This design was run with a modified .lib file in place of the original IHP SG13G2 PDK's. Gate delays, capacitances and power were changed (see the excerpt below), so these are not the results of the original IHP SG13G2. The PDK's .lef, .gds and wire RC files are unchanged.

[config.mk]
export PLATFORM = ihp-sg13g2
export DESIGN_NAME = genius_seq_ctrl
export DESIGN_NICKNAME = d
export VERILOG_FILES = /design/src/rtl/genius_seq_ctrl.sv
export SDC_FILE = /design/constraint.sdc
export NUM_CORES = 1
export LEC_CHECK = 0
export BUFFER_PORTS_ARGS = -buffer_cell sg13g2_buf_2
export CORE_MARGIN = 20
export CORE_UTILIZATION = 51
export DETAILED_ROUTE_END_ITERATION = 10
export GPL_ROUTABILITY_DRIVEN = 0
export LIB_FILES = /design/modified/sg13g2_stdcell_typ_1p20V_25C.lib
export PLACE_DENSITY = 0.77
export SYNTH_ARGS = -nofsm -noshare
export SYNTH_HDL_FRONTEND = slang
export SYNTH_SLANG_ARGS = --single-unit
export TNS_END_PERCENT = 5
[constraint.sdc]
create_clock -name clock -period 0.8 [get_ports clock]
set_input_delay 0.16 -clock clock [delete_from_list [all_inputs] [get_ports clock]]
set_output_delay 0.16 -clock clock [all_outputs]
set_load 0.03 [all_outputs]
[src/rtl/genius_seq_ctrl.sv]
// Genius (Simon) game sequencer: plays back a growing colour sequence and checks the player's presses.
// Optional macro GENIUS_TIMEOUT_EN adds a LOSE-on-inactivity timer in WAIT_IN (T_TIMEOUT idle cycles).
module genius_seq_ctrl #(
  parameter int T_ON      = 50,
  parameter int T_OFF     = 25,
  parameter int T_TIMEOUT = 500
) (
  input  logic       clock,
  input  logic       reset,
  input  logic       start,
  input  logic [3:0] botoes,
  input  logic [3:0] seq_saida,
  output logic [3:0] address,
  output logic [3:0] leds,
  output logic [3:0] nivel,
  output logic       vitoria,
  output logic       derrota
);

  typedef enum logic [2:0] {IDLE, GAP, SHOW_ON, SHOW_OFF, WAIT_IN, WIN, LOSE} state_t;

  localparam int TMAX = (T_ON > T_OFF) ? T_ON : T_OFF;
  localparam int CW   = $clog2(TMAX + 1);

  state_t        state_q, state_d;
  logic [3:0]    idx_q, idx_d;
  logic [3:0]    nivel_q, nivel_d;
  logic [CW-1:0] timer_q, timer_d;

`ifdef GENIUS_TIMEOUT_EN
  localparam int TW = $clog2(T_TIMEOUT + 1);
  logic [TW-1:0] idle_q, idle_d;
`endif

  always_ff @(posedge clock or negedge reset) begin
    if (!reset) begin
      state_q <= IDLE;
      idx_q   <= '0;
      nivel_q <= '0;
      timer_q <= '0;
`ifdef GENIUS_TIMEOUT_EN
      idle_q  <= '0;
`endif
    end else begin
      state_q <= state_d;
      idx_q   <= idx_d;
      nivel_q <= nivel_d;
      timer_q <= timer_d;
`ifdef GENIUS_TIMEOUT_EN
      idle_q  <= idle_d;
`endif
    end
  end

  // The phase timer clears by default so every timed state starts counting from zero.
  always_comb begin
    state_d = state_q;
    idx_d   = idx_q;
    nivel_d = nivel_q;
    timer_d = '0;
`ifdef GENIUS_TIMEOUT_EN
    idle_d  = idle_q;
`endif
    case (state_q)
      IDLE, WIN, LOSE: begin
        if (start) begin
          nivel_d = '0;
          idx_d   = '0;
          state_d = GAP;
        end
      end
      GAP: begin
        if (timer_q == CW'(T_OFF - 1)) begin
          idx_d   = '0;
          state_d = SHOW_ON;
        end else begin
          timer_d = timer_q + CW'(1);
        end
      end
      SHOW_ON: begin
        if (timer_q == CW'(T_ON - 1)) state_d = SHOW_OFF;
        else                          timer_d = timer_q + CW'(1);
      end
      SHOW_OFF: begin
        if (timer_q == CW'(T_OFF - 1)) begin
          if (idx_q == nivel_q) begin
            idx_d   = '0;
            state_d = WAIT_IN;
`ifdef GENIUS_TIMEOUT_EN
            idle_d  = '0;
`endif
          end else begin
            idx_d   = idx_q + 4'd1;
            state_d = SHOW_ON;
          end
        end else begin
          timer_d = timer_q + CW'(1);
        end
      end
      WAIT_IN: begin
        // A press in the timeout cycle is evaluated first, so the player still gets that press.
        if (botoes != 4'b0000) begin
          if (botoes == seq_saida) begin
`ifdef GENIUS_TIMEOUT_EN
            idle_d = '0;
`endif
            if (idx_q < nivel_q) begin
              idx_d = idx_q + 4'd1;
            end else if (nivel_q != 4'd15) begin
              nivel_d = nivel_q + 4'd1;
              idx_d   = '0;
              state_d = GAP;
            end else begin
              state_d = WIN;
            end
          end else begin
            state_d = LOSE;
          end
        end
`ifdef GENIUS_TIMEOUT_EN
        else if (idle_q == TW'(T_TIMEOUT - 1)) begin
          state_d = LOSE;
        end else begin
          idle_d = idle_q + TW'(1);
        end
`endif
      end
      default: state_d = IDLE;
    endcase
  end

  assign address = idx_q;
  assign nivel   = nivel_q;
  assign leds    = (state_q == SHOW_ON) ? seq_saida : 4'b0000;
  assign vitoria = (state_q == WIN);
  assign derrota = (state_q == LOSE);

endmodule

[ihp-sg13g2_excerpts/config.mk]
# Excerpt of ihp-sg13g2/config.mk
# The design's config.mk overrides what is set with ?=.
export DONT_USE_CELLS += \
sg13g2_lgcp_1 \
sg13g2_sighold \
sg13g2_slgcp_1 \
sg13g2_dfrbp_2
export CORE_MARGIN ?= 17.5
export PLACE_DENSITY ?= 0.65
export MIN_ROUTING_LAYER    ?= Metal2
export MAX_ROUTING_LAYER    ?= Metal5
[ihp-sg13g2_excerpts/tech.lef]
# Excerpt of ihp-sg13g2/lef/sg13g2_tech.lef
LAYER Metal2
  TYPE ROUTING ;
  DIRECTION VERTICAL ;
  PITCH 0.48 ;
  WIDTH 0.20 ;
END Metal2
LAYER Metal3
  TYPE ROUTING ;
  DIRECTION HORIZONTAL ;
  PITCH 0.42 ;
  WIDTH 0.20 ;
END Metal3
LAYER Metal4
  TYPE ROUTING ;
  DIRECTION VERTICAL ;
  PITCH 0.48 ;
  WIDTH 0.20 ;
END Metal4
LAYER Metal5
  TYPE ROUTING ;
  DIRECTION HORIZONTAL ;
  PITCH 0.42 ;
  WIDTH 0.20 ;
END Metal5
# Excerpt of ihp-sg13g2/lef/sg13g2_stdcell.lef
SITE CoreSite
  CLASS CORE ;
  SIZE 0.48 BY 3.78 ;
END CoreSite
[ihp-sg13g2_excerpts/setRC.tcl]
# Excerpt of ihp-sg13g2/setRC.tcl
# kohm/um and pF/um, for estimates until the routed wires are extracted.
set_layer_rc -layer Metal2 -resistance 2.53519E-03 -capacitance 1.69121E-04
set_layer_rc -layer Metal3 -resistance 1.54329E-03 -capacitance 1.82832E-04
set_layer_rc -layer Metal4 -resistance 6.31424E-04 -capacitance 1.66454E-04
set_layer_rc -layer Metal5 -resistance 6.84051E-04 -capacitance 8.57431E-05
set_wire_rc -signal -resistance 2.07259E-03 -capacitance 1.73072E-04
set_wire_rc -clock -resistance 2.48603E-03 -capacitance 1.44812E-04
[ihp-sg13g2_excerpts/modified/cells.lib]
/* Modified .lib (not the original IHP SG13G2 values) */
/* Excerpt of the modified library that the flow read. Cells: for some kinds of gate, the type with
   the most instances after synthesis of run 1. It also covers part of the worst setup path after
   layout of run 1. Delay tables are given for some arcs of that path, cut to the rows and columns
   near its slews and loads. Where several tables fit an arc's edges, the slowest sets its delay;
   tables that set no delay on this path are left out. The other tables are samples, cut to their
   first index points. Other cells, attributes and tables are omitted. */
/* /design/modified/sg13g2_stdcell_typ_1p20V_25C.lib (modified) */
library (sg13g2_stdcell_typ_1p20V_25C) {
  delay_model : table_lookup;
  capacitive_load_unit (1,pf);
  leakage_power_unit : "1pW";
  time_unit : "1ns";
  voltage_unit : "1V";
  input_threshold_pct_fall : 50;
  input_threshold_pct_rise : 50;
  nom_voltage : 1.2;
  output_threshold_pct_fall : 50;
  output_threshold_pct_rise : 50;
  slew_lower_threshold_pct_fall : 20;
  slew_lower_threshold_pct_rise : 20;
  slew_upper_threshold_pct_fall : 80;
  slew_upper_threshold_pct_rise : 80;
  power_lut_template (POWER_7x7ds1) {
    variable_1 : input_transition_time;
    variable_2 : total_output_net_capacitance;
  }
  lu_table_template (TIMING_DELAY_7x7ds1) {
    variable_1 : input_net_transition;
    variable_2 : total_output_net_capacitance;
  }
  power_lut_template (passive_POWER_7x1ds1) {
    variable_1 : input_transition_time;
  }
  cell (sg13g2_a21oi_1) {
    area : 9.072;
    cell_leakage_power : 217.506;
    pin (Y) {
      direction : "output";
      function : "!((A1*A2)+B1)";
      timing () {
        related_pin : "A2";
        timing_sense : negative_unate;
        timing_type : combinational;
        cell_rise (TIMING_DELAY_7x7ds1) {
          index_1 ("0.0186, 0.0966");
          index_2 ("0.001, 0.0234");
          values ( \
            "0.0313189, 0.106277", \
            "0.047381, 0.125193" \
          );
        }
      }
    }
    pin (A1) {
      direction : "input";
      capacitance : 0.00340573;
      rise_capacitance : 0.00337409;
      fall_capacitance : 0.00343737;
    }
    pin (A2) {
      direction : "input";
      capacitance : 0.00344592;
      rise_capacitance : 0.00349828;
      fall_capacitance : 0.00339357;
    }
    pin (B1) {
      direction : "input";
      capacitance : 0.00325247;
      rise_capacitance : 0.00333214;
      fall_capacitance : 0.0031728;
    }
  }
  cell (sg13g2_and2_1) {
    area : 9.072;
    cell_leakage_power : 341.273;
    pin (X) {
      direction : "output";
      function : "(A*B)";
      timing () {
        related_pin : "A";
        timing_sense : positive_unate;
        timing_type : combinational;
        cell_rise (TIMING_DELAY_7x7ds1) {
          index_1 ("0.0186, 0.0966, 0.174");
          index_2 ("0.001, 0.0234, 0.039");
          values ( \
            "0.0437563, 0.0891541, 0.117998", \
            "0.0650016, 0.111042, 0.139836", \
            "0.0789433, 0.125529, 0.154472" \
          );
        }
      }
    }
    pin (A) {
      direction : "input";
      capacitance : 0.00233916;
      rise_capacitance : 0.00234082;
      fall_capacitance : 0.00233748;
    }
    pin (B) {
      direction : "input";
      capacitance : 0.00233323;
      rise_capacitance : 0.00238234;
      fall_capacitance : 0.00228412;
    }
  }
  cell (sg13g2_buf_2) {
    area : 9.072;
    pin (X) {
      direction : "output";
      function : "A";
      timing () {
        related_pin : "A";
        timing_sense : positive_unate;
        timing_type : combinational;
        cell_fall (TIMING_DELAY_7x7ds1) {
          index_1 ("0.0186, 0.0966");
          index_2 ("0.001, 0.0468");
          values ( \
            "0.0421229, 0.0845719", \
            "0.0671568, 0.110503" \
          );
        }
      }
    }
    pin (A) {
      direction : "input";
      capacitance : 0.00288119;
      rise_capacitance : 0.0029293;
      fall_capacitance : 0.00283307;
    }
  }
  cell (sg13g2_buf_8) {
    area : 23.5872;
    cell_leakage_power : 1087.52;
    pin (X) {
      direction : "output";
      function : "A";
    }
    pin (A) {
      direction : "input";
      capacitance : 0.00942236;
      rise_capacitance : 0.00957974;
      fall_capacitance : 0.00926499;
    }
  }
  cell (sg13g2_dfrbpq_1) {
    area : 48.9888;
    cell_leakage_power : 602.409;
    pin (Q) {
      direction : "output";
      function : "IQ";
    }
    pin (CLK) {
      direction : "input";
      capacitance : 0.00310204;
      rise_capacitance : 0.00332567;
      fall_capacitance : 0.00284114;
      internal_power () {
        rise_power (passive_POWER_7x1ds1) {
          index_1 ("0.0186, 0.0966, 0.174");
          values ( \
            "0.0156865, 0.0151379, 0.0151754" \
          );
        }
      }
    }
    pin (D) {
      direction : "input";
      capacitance : 0.00158997;
      rise_capacitance : 0.00157867;
      fall_capacitance : 0.00160129;
    }
    pin (RESET_B) {
      direction : "input";
      capacitance : 0.00569706;
      rise_capacitance : 0.00570818;
      fall_capacitance : 0.00568779;
    }
    ff (IQ,IQN) {
      clear : "RESET_B'";
      clocked_on : "CLK";
      next_state : "D";
    }
  }
  cell (sg13g2_dfrbpq_2) {
    area : 50.8032;
    pin (Q) {
      direction : "output";
      function : "IQ";
      timing () {
        related_pin : "CLK";
        timing_sense : non_unate;
        timing_type : rising_edge;
        cell_fall (TIMING_DELAY_7x7ds1) {
          index_1 ("0.0186, 0.0966");
          index_2 ("0.001, 0.0468");
          values ( \
            "0.138441, 0.19021", \
            "0.16963, 0.221339" \
          );
        }
      }
    }
    pin (CLK) {
      direction : "input";
      capacitance : 0.00311255;
      rise_capacitance : 0.00333656;
      fall_capacitance : 0.0028512;
    }
    pin (D) {
      direction : "input";
      capacitance : 0.00159407;
      rise_capacitance : 0.00158293;
      fall_capacitance : 0.00160523;
    }
    pin (RESET_B) {
      direction : "input";
      capacitance : 0.00574641;
      rise_capacitance : 0.00575801;
      fall_capacitance : 0.00573674;
    }
    ff (IQ,IQN) {
      clear : "RESET_B'";
      clocked_on : "CLK";
      next_state : "D";
    }
  }
  cell (sg13g2_inv_1) {
    area : 5.4432;
    cell_leakage_power : 153.728;
    pin (Y) {
      direction : "output";
      function : "!(A)";
      timing () {
        related_pin : "A";
        timing_sense : negative_unate;
        timing_type : combinational;
        cell_rise (TIMING_DELAY_7x7ds1) {
          index_1 ("0.0186, 0.0966, 0.174");
          index_2 ("0.001, 0.0234");
          values ( \
            "0.0143953, 0.0594278", \
            "0.0278834, 0.0891653", \
            "0.0346215, 0.112721" \
          );
        }
      }
    }
    pin (A) {
      direction : "input";
      capacitance : 0.00240866;
      rise_capacitance : 0.00245213;
      fall_capacitance : 0.0023652;
    }
  }
  cell (sg13g2_mux2_1) {
    area : 18.144;
    cell_leakage_power : 310.387;
    pin (X) {
      direction : "output";
      function : "(!S*A0)+(S*A1)";
      timing () {
        related_pin : "A0";
        timing_sense : positive_unate;
        timing_type : combinational;
        cell_rise (TIMING_DELAY_7x7ds1) {
          index_1 ("0.0186, 0.0966");
          index_2 ("0.001, 0.0234, 0.039");
          values ( \
            "0.0715415, 0.135491, 0.175688", \
            "0.103701, 0.167952, 0.208236" \
          );
        }
      }
    }
    pin (A0) {
      direction : "input";
      capacitance : 0.00283616;
      rise_capacitance : 0.00287947;
      fall_capacitance : 0.00279284;
    }
    pin (A1) {
      direction : "input";
      capacitance : 0.0029423;
      rise_capacitance : 0.00298544;
      fall_capacitance : 0.00289917;
    }
    pin (S) {
      direction : "input";
      capacitance : 0.00515132;
      rise_capacitance : 0.00519852;
      fall_capacitance : 0.00510411;
    }
  }
  cell (sg13g2_nand2_1) {
    area : 7.2576;
    cell_leakage_power : 123.493;
    pin (Y) {
      direction : "output";
      function : "!(A*B)";
    }
    pin (A) {
      direction : "input";
      capacitance : 0.00352083;
      rise_capacitance : 0.00357172;
      fall_capacitance : 0.00346995;
    }
    pin (B) {
      direction : "input";
      capacitance : 0.00363331;
      rise_capacitance : 0.00377716;
      fall_capacitance : 0.00348944;
    }
  }
  cell (sg13g2_nand2b_2) {
    area : 14.5152;
    pin (Y) {
      direction : "output";
      function : "!(!A_N*B)";
      timing () {
        related_pin : "B";
        timing_sense : negative_unate;
        timing_type : combinational;
        cell_fall (TIMING_DELAY_7x7ds1) {
          index_1 ("0.0186, 0.0966");
          index_2 ("0.001, 0.0468, 0.078");
          values ( \
            "0.0206224, 0.096822, 0.146863", \
            "0.0364113, 0.127782, 0.178388" \
          );
        }
      }
    }
    pin (A_N) {
      direction : "input";
      capacitance : 0.00268361;
      rise_capacitance : 0.00272315;
      fall_capacitance : 0.00264408;
    }
    pin (B) {
      direction : "input";
      capacitance : 0.00685111;
      rise_capacitance : 0.00696422;
      fall_capacitance : 0.00673799;
    }
  }
  cell (sg13g2_nor2_1) {
    area : 7.2576;
    cell_leakage_power : 138.482;
    pin (Y) {
      direction : "output";
      function : "!(A+B)";
      internal_power () {
        related_pin : "B";
        rise_power (POWER_7x7ds1) {
          index_1 ("0.0186, 0.0966, 0.174");
          index_2 ("0.001, 0.0234");
          values ( \
            "0.00276967, 0.00328771", \
            "0.00266624, 0.00297364", \
            "0.0028573, 0.00294622" \
          );
        }
      }
    }
    pin (A) {
      direction : "input";
      capacitance : 0.00258458;
      rise_capacitance : 0.00256035;
      fall_capacitance : 0.0026088;
    }
    pin (B) {
      direction : "input";
      capacitance : 0.0024812;
      rise_capacitance : 0.00254385;
      fall_capacitance : 0.00241854;
    }
  }
  cell (sg13g2_nor4_1) {
    area : 10.8864;
    pin (Y) {
      direction : "output";
      function : "!(A+B+C+D)";
      timing () {
        related_pin : "D";
        timing_sense : negative_unate;
        timing_type : combinational;
        cell_rise (TIMING_DELAY_7x7ds1) {
          index_1 ("0.0186, 0.0966");
          index_2 ("0.001, 0.0234");
          values ( \
            "0.0463336, 0.221445", \
            "0.0622313, 0.238004" \
          );
        }
      }
    }
    pin (A) {
      direction : "input";
      capacitance : 0.00253874;
      rise_capacitance : 0.00250954;
      fall_capacitance : 0.00256793;
    }
    pin (B) {
      direction : "input";
      capacitance : 0.00255255;
      rise_capacitance : 0.00254479;
      fall_capacitance : 0.0025603;
    }
    pin (C) {
      direction : "input";
      capacitance : 0.00252648;
      rise_capacitance : 0.00253824;
      fall_capacitance : 0.00251471;
    }
    pin (D) {
      direction : "input";
      capacitance : 0.0024077;
      rise_capacitance : 0.00248579;
      fall_capacitance : 0.00232962;
    }
  }
  cell (sg13g2_o21ai_1) {
    area : 9.072;
    cell_leakage_power : 241.882;
    pin (Y) {
      direction : "output";
      function : "!((A1+A2)*B1)";
      timing () {
        related_pin : "A2";
        timing_sense : negative_unate;
        timing_type : combinational;
        cell_fall (TIMING_DELAY_7x7ds1) {
          index_1 ("0.0186, 0.0966, 0.174");
          index_2 ("0.001, 0.0234");
          values ( \
            "0.0204476, 0.06951", \
            "0.0325341, 0.0877453", \
            "0.0391411, 0.102779" \
          );
        }
      }
      internal_power () {
        related_pin : "B1";
        rise_power (POWER_7x7ds1) {
          index_1 ("0.0186, 0.0966, 0.174");
          index_2 ("0.001, 0.0234, 0.039");
          values ( \
            "0.00257195, 0.00335189, 0.00334031", \
            "0.00233903, 0.00299344, 0.00305262", \
            "0.00256422, 0.00277375, 0.00298083" \
          );
        }
      }
    }
    pin (A1) {
      direction : "input";
      capacitance : 0.00354013;
      rise_capacitance : 0.00363739;
      fall_capacitance : 0.00344287;
    }
    pin (A2) {
      direction : "input";
      capacitance : 0.00350763;
      rise_capacitance : 0.00370392;
      fall_capacitance : 0.00331134;
    }
    pin (B1) {
      direction : "input";
      capacitance : 0.00337011;
      rise_capacitance : 0.0034646;
      fall_capacitance : 0.00327562;
    }
  }
  cell (sg13g2_or3_1) {
    area : 12.7008;
    pin (X) {
      direction : "output";
      function : "(A+B+C)";
      timing () {
        related_pin : "C";
        timing_sense : positive_unate;
        timing_type : combinational;
        cell_rise (TIMING_DELAY_7x7ds1) {
          index_1 ("0.0966, 0.174, 0.3294");
          index_2 ("0.001, 0.0234");
          values ( \
            "0.0778236, 0.134121", \
            "0.0969528, 0.154245", \
            "0.123884, 0.184119" \
          );
        }
      }
    }
    pin (A) {
      direction : "input";
      capacitance : 0.00332061;
      rise_capacitance : 0.00333416;
      fall_capacitance : 0.00330708;
    }
    pin (B) {
      direction : "input";
      capacitance : 0.00323537;
      rise_capacitance : 0.00328241;
      fall_capacitance : 0.00318833;
    }
    pin (C) {
      direction : "input";
      capacitance : 0.00307594;
      rise_capacitance : 0.00319922;
      fall_capacitance : 0.00295268;
    }
  }
  cell (sg13g2_or3_2) {
    area : 14.5152;
    cell_leakage_power : 231.724;
    pin (X) {
      direction : "output";
      function : "(A+B+C)";
    }
    pin (A) {
      direction : "input";
      capacitance : 0.00330968;
      rise_capacitance : 0.00332029;
      fall_capacitance : 0.00329906;
    }
    pin (B) {
      direction : "input";
      capacitance : 0.00322757;
      rise_capacitance : 0.0032721;
      fall_capacitance : 0.00318304;
    }
    pin (C) {
      direction : "input";
      capacitance : 0.00306779;
      rise_capacitance : 0.0031936;
      fall_capacitance : 0.00294198;
    }
  }
  cell (sg13g2_xnor2_1) {
    area : 14.5152;
    cell_leakage_power : 243.459;
    pin (Y) {
      direction : "output";
      function : "!(A^B)";
    }
    pin (A) {
      direction : "input";
      capacitance : 0.00607153;
      rise_capacitance : 0.00610738;
      fall_capacitance : 0.00603569;
    }
    pin (B) {
      direction : "input";
      capacitance : 0.00549537;
      rise_capacitance : 0.00551838;
      fall_capacitance : 0.00547237;
    }
  }
  cell (sg13g2_xor2_1) {
    area : 14.5152;
    pin (X) {
      direction : "output";
      function : "(A^B)";
      timing () {
        related_pin : "B";
        timing_sense : positive_unate;
        timing_type : combinational;
        when : "!A";
        cell_fall (TIMING_DELAY_7x7ds1) {
          index_1 ("0.0186, 0.0966");
          index_2 ("0.001, 0.0234, 0.039");
          values ( \
            "0.0429112, 0.0751943, 0.0938455", \
            "0.0594543, 0.092503, 0.111314" \
          );
        }
      }
    }
    pin (A) {
      direction : "input";
      capacitance : 0.00620489;
      rise_capacitance : 0.00627874;
      fall_capacitance : 0.00613103;
    }
    pin (B) {
      direction : "input";
      capacitance : 0.00554646;
      rise_capacitance : 0.00563411;
      fall_capacitance : 0.00545881;
    }
  }
}
(results with the modified .lib)
== Yosys cells after proc, flatten, opt, wreduce, memory -nomap -nowiden ==
Cells that the tools add are included.
Word-level totals
  register bits after elaboration: 17
  input bits: 11
  output and inout port bits: 14
  word-level logic and storage cells: 66
Operators by class
  $add $sub $neg: 3
  order comparisons: 1
  equality and inequality tests: 21
  muxes and demuxes: 28
  reductions and logical operators: 9
Operators with widths (number)
  $mux 4: 13
  $mux 3: 9
  $ne 2x2->1 const B: 8
  $pmux 4 s4: 1
  $pmux 3 s5: 1
  $mux 6: 2
  $pmux 6 s2: 1
  $reduce_and 6->1: 2
  $eq 3x3->1 const B: 3
  $add 4x1->4 const B: 2
  $eq 4x4->1: 2
  $pmux 4 s2: 1
  $reduce_bool 4->1: 2
  $reduce_and 7->1: 1
  $add 6x1->6 const B: 1
  $eq 3x2->1 const B: 2
  $eq 6x5->1 const B: 1
  $eq 6x6->1 const B: 1
  $ne 3x3->1 const B: 2
  $lt 4x4->1: 1
  $ne 4x4->1 const B: 1
  $eq 3x1->1 const B: 1
  $logic_not 3->1: 1
  $reduce_or 3->1: 1
  2 further kinds: 2

== Depth between registers and ports, before layout ==
Gate-level depths: netlist of run 1.
  depth after elaboration: 6
  mapped depth: 8
  mapped depth without buffers: 6

== Least setup slack after synthesis of run 1 ==
OpenSTA, ideal clock, no wires.
  kind: reg-to-reg
  start: register nivel_q[1] (netlist: nivel[1])
  end: register nivel_q[2] (netlist: nivel[2])
  library setup time: 99 ps
  arrival time: 781 ps
  data required time: 701 ps
  path slack: -80 ps
  stages on the path, launching flop included: 8
  path buffers: 1
  period minus slack after synthesis: 880 ps
  cells stage by stage: dfrbpq_1 -> buf_8 -> nor2b_1 -> o21ai_1 -> a221oi_1 -> or3_2 -> or2_2 -> o21ai_1
Between the ends
  cells in the longest elaborated chain, start to end: 6
  elaborated cells between the ends (all ways): 11
  those cells by class: add/sub (1); order compare (1); eq/ne (3); mux (5); reduce/logical (1)
RTL lines
  start: declaration: line 27  | logic [3:0] nivel_q, nivel_d;
  start signal: assignment: line 47  | nivel_q <= nivel_d;
  $add 4x1->4: line 110  | nivel_d = nivel_q + 4'd1;
  $mux 4: line 109  | end else if (nivel_q != 4'd15) begin
  $mux 4: line 107  | if (idx_q < nivel_q) begin
  $mux 4: line 103  | if (botoes == seq_saida) begin
  $mux 4: line 102  | if (botoes != 4'b0000) begin
  $pmux 4 s2: line 64  | case (state_q)
Several ways; a longest one is shown, not always the timed one. The select of a mux whose other input is x is not followed.
A chain may end at the register's enable or synchronous reset.

== Final worst setup path of run 1 ==
  start: register nivel_q[0] (netlist: nivel[0])
  end: register idx_q[1] (netlist: address[1])
Between the ends
  cells in the longest elaborated chain, start to end: 5
  elaborated cells between the ends (all ways): 11
  those cells by class: order compare (1); eq/ne (3); mux (6); reduce/logical (1)
RTL lines
  $lt 4x4->1: line 107
  $mux 4: line 107
  $mux 4: line 103
  $mux 4: line 102
  $pmux 4 s4: line 64
  end signal: assignment: line 46  | idx_q <= idx_d;
  end: declaration: line 26  | logic [3:0] idx_q, idx_d;
Several ways; a longest one is shown, not always the timed one. The select of a mux whose other input is x is not followed.

== The excerpt's cells in the synthesized netlist of run 1 ==
Cells by type
  o21ai_1: number 18, area of all instances 163.3 um^2
  dfrbpq_1: number 17, area of all instances 832.8 um^2
  nor2_1: number 17, area of all instances 123.4 um^2
  a21oi_1: number 11, area of all instances 99.8 um^2
  nand2_1: number 11, area of all instances 79.8 um^2
  and2_1: number 9, area of all instances 81.6 um^2
  inv_1: number 9, area of all instances 49.0 um^2
  xnor2_1: number 8, area of all instances 116.1 um^2
  xor2_1: number 5, area of all instances 72.6 um^2
  nor4_1: number 4, area of all instances 43.5 um^2
  buf_8: number 2, area of all instances 47.2 um^2
  buf_2: number 2, area of all instances 18.1 um^2
  mux2_1: number 1, area of all instances 18.1 um^2
  nand2b_2: number 1, area of all instances 14.5 um^2
  or3_2: number 1, area of all instances 14.5 um^2
  or3_1: number 1, area of all instances 12.7 um^2
  types not in the excerpt (14): number 43, area of all instances 455.3 um^2
  all cells: number 160, area of all instances 2242.5 um^2

== Cell delays on the worst setup path of the routed design of run 1 ==
With extracted wires. A load is pins plus wire; the timer also models wire resistance, so a delay can differ from the table's value at that load.
Launch
  kind: reg-to-reg
  clock arrival at the launching flip-flop: 0.1282 ns
Arcs
  dfrbpq_2: timing arc CLK -> Q, transitions rise -> fall, input wire delay 0.0000 ns, input transition 0.0394 ns, fanout 6, load capacitance 0.0263 pF, cell delay 0.1751 ns
  buf_2: timing arc A -> X, transitions fall -> fall, input wire delay 0.0006 ns, input transition 0.0439 ns, fanout 2, load capacitance 0.0114 pF, cell delay 0.0600 ns
  xor2_1: timing arc B -> X, transitions fall -> fall, input wire delay 0.0001 ns, input transition 0.0210 ns, fanout 1, load capacitance 0.0055 pF, cell delay 0.0499 ns
  nor4_1: timing arc D -> Y, transitions fall -> rise, input wire delay 0.0001 ns, input transition 0.0277 ns, fanout 2, load capacitance 0.0164 pF, cell delay 0.1682 ns
  or3_1: timing arc C -> X, transitions rise -> rise, input wire delay 0.0003 ns, input transition 0.2078 ns, fanout 1, load capacitance 0.0104 pF, cell delay 0.1271 ns
  nand2b_2: timing arc B -> Y, transitions rise -> fall, input wire delay 0.0001 ns, input transition 0.0468 ns, fanout 7, load capacitance 0.0320 pF, cell delay 0.0814 ns
  a21oi_1: timing arc A2 -> Y, transitions fall -> rise, input wire delay 0.0005 ns, input transition 0.0811 ns, fanout 1, load capacitance 0.0048 pF, cell delay 0.0572 ns
  o21ai_1: timing arc A2 -> Y, transitions rise -> fall, input wire delay 0.0000 ns, input transition 0.0395 ns, fanout 1, load capacitance 0.0039 pF, cell delay 0.0302 ns
End of the path
  arrival time: 0.8790 ns
  data required time: 0.8467 ns
  path slack: -0.0323 ns

(results with the modified .lib)
==> out/metrics.cfg, run 1 <==
[routing]
route.detailed.drc = 0
routed_via_density = 6.10
first_pass_iters = 4
routed_wl_um = 5330
ant_nets = 0
wire_per_inst_um = 22.5
vias = 1445
drt_iter0_markers = 126

[timing]
grt_setup_unrepaired = true
fmax_mhz = 1200
slew_viol_final = 0
timing.hold.ws_ns = 0.185
drv_fanout = 0
clock_skew_ns = 0.00950
fin_crit_ns = 0.832
hold_viol = 0
post-route-period-util = 1.04
maxSlewHeadroom = 0.917
setup_slack_ns = -0.0323
setup_viol = 9
worst_pin_slew_ns = 0.208

[global_route]
grt_pass1_wl_um = 8340
antenna_found_initial = 0
grt.overflow.total = 0
grtUsagemetal2 = 0.181
grt_max_degree = 9
grtUsageTotal = 0.0685
busiest_layer = Metal2
use_metal3 = 0.0997
grt_use_metal4 = 0.00395
first_global_vias = 1369

[critical_path]
cp_slowest_cell = dfrbpq_2
critPathCaptureType = flip-flop
crit_start = nivel[0]$_DFFE_PN0P_
rrSetupSlack_ns = -0.03
cp_cell_sequence = buf_2, xor2_1, nor4_1, or3_1, nand2b_2, a21oi_1, o21ai_1
reg2regPathDepth = 7
r2r_end = address[1]$_DFFE_PN0P_
reg2reg_from = nivel[0]$_DFFE_PN0P_
cp.required_ns = 0.85
crit_end = address[1]$_DFFE_PN0P_
start_kind = flip-flop
slowest_delay_ns = 0.18
worstSetupPathDepth = 7
crit_fanout = 7
crit_type = reg -> reg
cp.arrival_ns = 0.88
worst-path-buf-inv = 1
cp_top_family = simple AND/OR/NAND/NOR gates

[yosys]
ys_ff_latch = 17
yosys_warnings = 1
syn_inst = 160
avgSynthCellArea_um2 = 14.0
yosysSeqAreaShare = 0.371
synth_top_cell_by_area = dfrbpq_1
synth_area_leaders = dfrbpq_1 (37%), o21ai_1 (7.3%), nor2_1 (5.5%)
netlist_area_um2 = 2240
netlist.area_leader.share = 0.371
synth_cell_type_count = 30
ys.flop_type = dfrbpq_1
synthesis.nets = 171

[clock_network]
clk_latency_ns = 0.14
cts_buffers = 5
cts_tree = built
root_buffer = buf_2
cts_hold_buf = 0
cts.sinks = 17
clkTransAtPathRegs_ns = 0.05
cts_max_level = 2
cts_buffer_depth = 2

[cells_and_area]
stdcell_area_um2 = 2920
nets = 247
fin_util = 0.734
n_fill_cell = 198
antennaDiodeCount = 0
drive_above_1_share = 0.287
area_delta_synth_final_pct = 30.1

[die]
ioPinCount = 25
taps = 0
start_util = 0.564
dieArea_um2 = 11300
die_h_um = 106
placementRows = 16
die_x_um = 106
fp.coreArea_um2 = 3980

[run_status]
violations = negative setup slack
outcome = complete, but fails checks

[power]
clkPwrFrac = 0.107
power.total_mw = 4.74
switching_power_mw = 1.37
switching_share = 0.289
vdd_ir_drop_max_v = 0.0130
seq_power_share = 0.458
comb_power_share = 0.434
power.leakage_nw = 145
p_per_area_nw_per_um2 = 1620
power.internal_mw = 3.37

[hold_path]
hold_path_class = in -> async

[placement]
post_dp_cell_area_um2 = 2710
dp_hpwl_um = 4130
preCtsSetupSlack_ns = -0.0810
numPortBuffers = 24

[run]
maxCapViolCount = 0

## cell usage after synthesis (2+ instances only)
cell	instances
a21oi_1	11
a221oi_1	4
a22oi_1	2
and2_1	9
and4_1	2
buf_2	2
buf_8	2
dfrbpq_1	17
inv_1	9
nand2_1	11
nand2b_1	6
nand3_1	8
nand3b_1	2
nand4_1	7
nor2_1	17
nor2b_1	4
nor3_1	3
nor4_1	4
o21ai_1	18
xnor2_1	8
xor2_1	5
## logic make-up after synthesis
logic type,Yosys count,synth area share
AOI/OAI and AO/OA,35,0.153
and+or+nand+nor,79,0.324
buffers and inverters,15,0.0591
muxes,1,0.00809
xor gates and xnor gates,13,0.0841
DFF,17,0.371
## registers in the layout, summed over array words and instances (netlist names)
name     cells
address      4
nivel        4
timer_q      6
state_q      3
## power by group through the flow
stage / Clock, mW / Combinational (mW) / Sequential (mW)
3_3_place_gp: 0 / 1.77 / 2.15
6_report: 0.509 / 2.06 / 2.17
5_1_grt: 0.561 / 2.24 / 2.19
3_5_place_dp: 0 / 1.84 / 2.16
4_1_cts: 0.519 / 1.93 / 2.16
2_1_floorplan: 0 / 1.17 / 2.21
## final cells by class
class / count / area, um2 / area share
Multi-Input combinational cell: 128 / 1310 / 0.448
Inverter: 10 / 65.3 / 0.0224
Timing Repair Buffer: 74 / 617 / 0.211
Sequential cell: 17 / 855 / 0.293
Clock buffer: 8 / 72.6 / 0.0249
## cell usage in the layout (no fill, tap or decap), drive strengths merged
cell type | synthesis | layout
or3 | 2 | 2
nand2 | 11 | 11
inv | 10 | 10
nand4 | 7 | 7
o21ai | 18 | 18
and3 | 1 | 1
a21oi | 11 | 11
nor4 | 4 | 4
xnor2 | 8 | 8
xor2 | 5 | 5
nand2b | 7 | 7
and2 | 9 | 9
nor2b | 5 | 5
dfrbpq | 17 | 17
nand3 | 8 | 8
a22oi | 2 | 2
a221oi | 4 | 4
buf | 5 | 82
nand3b | 2 | 2
mux2 | 1 | 1
or2 | 1 | 1
nor2 | 17 | 17
nor3 | 3 | 3
and4 | 2 | 2
## worst min path at each step
| stage | depth (start not counted) | startpoint | endpoint | slack (ns) |
|---|---|---|---|---|
| after floorplan | 2 | timer_q[5]$_DFF_PN0_ | timer_q[5]$_DFF_PN0_ | 0.22 |
| after global placement | 2 | nivel[3]$_DFFE_PN0P_ | nivel[3]$_DFFE_PN0P_ | 0.23 |
| after detailed placement | 2 | nivel[3]$_DFFE_PN0P_ | nivel[3]$_DFFE_PN0P_ | 0.24 |
| after CTS | 1 | reset | timer_q[4]$_DFF_PN0_ | 0.18 |
| after global routing | 1 | reset | timer_q[2]$_DFF_PN0_ | 0.17 |
| final | 1 | reset | timer_q[2]$_DFF_PN0_ | 0.19 |
## routing by layer
layer,vias up,part of all wire,wire length (um)
Metal5,-,0,0
Metal4,0,0.070,372
Metal3,61,0.42,2250
Metal2,659,0.51,2710
Metal1,725,-,-
## per-stage QoR
step	std cells	setup TNS [ns]
floorplan	160	-0.0969
global placement	220	-0.317
detailed placement	220	-0.535
CTS	235	-0.000958
global route	237	-0.759
finish	237	-0.150
## what timing repair did
item,in CTS,in global routing
pin swaps,2,6
endpoints found under the setup margin,16,17
setup buffers,7,2
resized for setup,12,10
cloned,0,0
Power figures use the tool's default switching activity.
==> run 2: changes to the inputs <==
Settings changed: CORE_AREA from default to 20 20 83 86, CORE_MARGIN 20 to default, CORE_UTILIZATION 51 to default, DIE_AREA from default to 0 0 103 106, PLACE_DENSITY 0.77 to 0.82.
Clock period 0.8 ns to 1 ns, I/O delays scaled along.
(results with the modified .lib)
==> run 2 against run 1 <==
Against the previous run:
- the flow now finishes without violations
- sequential power shrank 19%
- sequential cell count is the same
- global-route usage shrank 0.69 points
- hold slack gained 0.059 ns
- critical path depth shrank 2
- largest cell class unchanged
- first-iteration DRC count grew 1.6%
- combinational power shrank 40%
- worst setup slack gained 0.10 ns
- critical path type is now reg -> out
- die area shrank 3.4%
- clock-buffer cell count is the same
==> out/metrics.cfg, run 2 (synthesis gave the netlist of run 1 again) <==
[run_status]
outcome = finished clean

[global_route]
first_global_vias = 1249  ; -8.8%
grt_max_degree = 9  ; unchanged
antenna_found_initial = 0  ; unchanged
grtUsageTotal = 0.0617  ; -0.00686
grt_pass1_wl_um = 7420  ; -11%
grt.overflow.total = 0  ; unchanged

[run]
maxCapViolCount = 0  ; unchanged

[die]
fp.coreArea_um2 = 3770  ; -5.1%
die_x_um = 103  ; -3.1%
start_util = 0.594  ; +0.0304
placementRows = 16  ; unchanged
die_h_um = 106  ; -0.29%
ioPinCount = 25  ; unchanged
taps = 0  ; unchanged
dieArea_um2 = 10900  ; -3.4%

[power]
p_per_area_nw_per_um2 = 1330  ; -18%
vdd_ir_drop_max_v = 0.00568  ; -56%
power.leakage_nw = 161  ; +11%
power.total_mw = 3.39  ; -28%

[critical_path]
cp_slowest_cell = dfrbpq_1
worst-path-buf-inv = 2  ; +1
start_kind = flip-flop
crit_fanout = 7  ; unchanged
crit_type = reg -> out
critPathCaptureType = output pin
slowest_delay_ns = 0.19  ; about the same
cp.required_ns = 0.80  ; -0.05 ns
cp.arrival_ns = 0.73  ; -0.15 ns
cp_cell_sequence = inv_1, nand2_1, nor2_1, and2_1, buf_2
cp_top_family = simple AND/OR/NAND/NOR gates

[timing]
setup-tns-final_ns = 0  ; +0.150 ns
clock_skew_ns = 0.00830  ; -0.00120 ns
hold_viol = 0  ; unchanged
drv_fanout = 0  ; unchanged
grt_setup_unrepaired = false
setup_viol = 0  ; -9
slew_viol_final = 0  ; unchanged
fin_crit_ns = 0.931
fmax_mhz = 1070
worst_pin_slew_ns = 0.226  ; +0.0183 ns
maxSlewHeadroom = 0.910  ; -0.00729
post-route-period-util = 0.931

[routing]
drt-metal2-wl_um = 2290  ; -15%
routed_wl_um = 4590  ; -14%
drt_iter0_markers = 128  ; +1.6%
route.metal3.wl_um = 2030  ; -9.7%
first_pass_iters = 4  ; unchanged
route.detailed.drc = 0  ; unchanged
wire_per_inst_um = 23.2  ; +3.0%
ant_nets = 0  ; unchanged
wl_metal4_um = 265  ; -29%
vias = 1266  ; -12%
routed_via_density = 6.39  ; +4.9%

[clock_network]
clkTransAtPathRegs_ns = 0.04  ; about the same
cts.sinks = 17  ; unchanged
root_buffer = buf_2
ctsResizeCount = 0  ; -12
cts_hold_buf = 0  ; unchanged
cts_buffer_depth = 2  ; unchanged
post-cts-setup-buffers = 0  ; -7
cts_max_level = 2  ; unchanged
cts_buffers = 5  ; unchanged
cts_tree = built
clk_latency_ns = 0.13  ; about the same

[cells_and_area]
layout_commonest_cell = buf_2
top_register = timer_q
antennaDiodeCount = 0  ; unchanged
drive_above_1_share = 0.197  ; -0.0900
largest_register_ffs = 6  ; unchanged
nets = 208  ; -16%
layoutNonFillerInstCount = 198  ; -16%
final_cell_mix = buf_2 (33), o21ai_1 (18), nor2_1 (17), dfrbpq_1 (16)
area_delta_synth_final_pct = 13.4

[placement]
dp_hpwl_um = 3640  ; -12%
numPortBuffers = 24  ; unchanged
dp.cells = 190  ; -14%

[hold_path]
hold_path_class = in -> async

-- run 2: cell count changes in the layout (fill, tap and decap cells not counted), moves of 2 or more --
cell / change
nor2_2: -2
buf_4: -3
buf_2: -7
buf_1: -29
dfrbpq_1: +11
nor2_1: +2
dfrbpq_2: -11
-- run 2: final timing paths --
kind | start | end | depth (start not counted) | slack (ns)
max in group asynchronous | reset | nivel[1]$_DFFE_PN0P_ | 2 | 0.56
hold reg to reg | timer_q[5]$_DFF_PN0_ | timer_q[5]$_DFF_PN0_ | 2 | 0.25
min in group clock | timer_q[5]$_DFF_PN0_ | timer_q[5]$_DFF_PN0_ | 2 | 0.25
hold / removal | reset | timer_q[5]$_DFF_PN0_ | 1 | 0.24
setup / recovery | state_q[2]$_DFFE_PN0P_ | leds[1] | 5 | 0.07
setup reg to reg | state_q[0]$_DFFE_PN0P_ | nivel[0]$_DFFE_PN0P_ | 6 | 0.09
-- run 2: power breakdown --
group,switching (mW),internal [mW]
logic,0.685,0.555
registers,0.137,1.62
clock network,0.167,0.231
total,0.989,2.41
-- run 2: routing by layer --
metal | vias up | track usage | part of all wire
Metal1 | 652 | - | -
Metal2 | 564 | 0.164 | 0.50
Metal3 | 50 | 0.0902 | 0.44
Metal4 | 0 | 0.00414 | 0.058
Metal5 | - | 0 | 0
-- run 2: through the flow --
step / worst slack, ns / hold slack (ns) / cell area (um2) / util
2_1_floorplan: 0.120 / 0.221 / 2240 / -
3_3_place_gp: 0.0858 / 0.232 / 2470 / 0.654
3_5_place_dp: 0.0498 / 0.234 / 2470 / 0.654
4_1_cts: 0.0470 / 0.240 / 2540 / 0.674
5_1_grt: 0.00450 / 0.230 / 2540 / 0.674
6_report: 0.0685 / 0.244 / 2540 / 0.674
-- run 2: layout make-up --
class | count | area [um2]
multi-input cells | 128 | 1280
fillers | 190 | 1230
flip-flops and latches | 17 | 835
repair buffers | 35 | 299
clock buffers | 8 | 72.6
inverters | 10 | 59.9
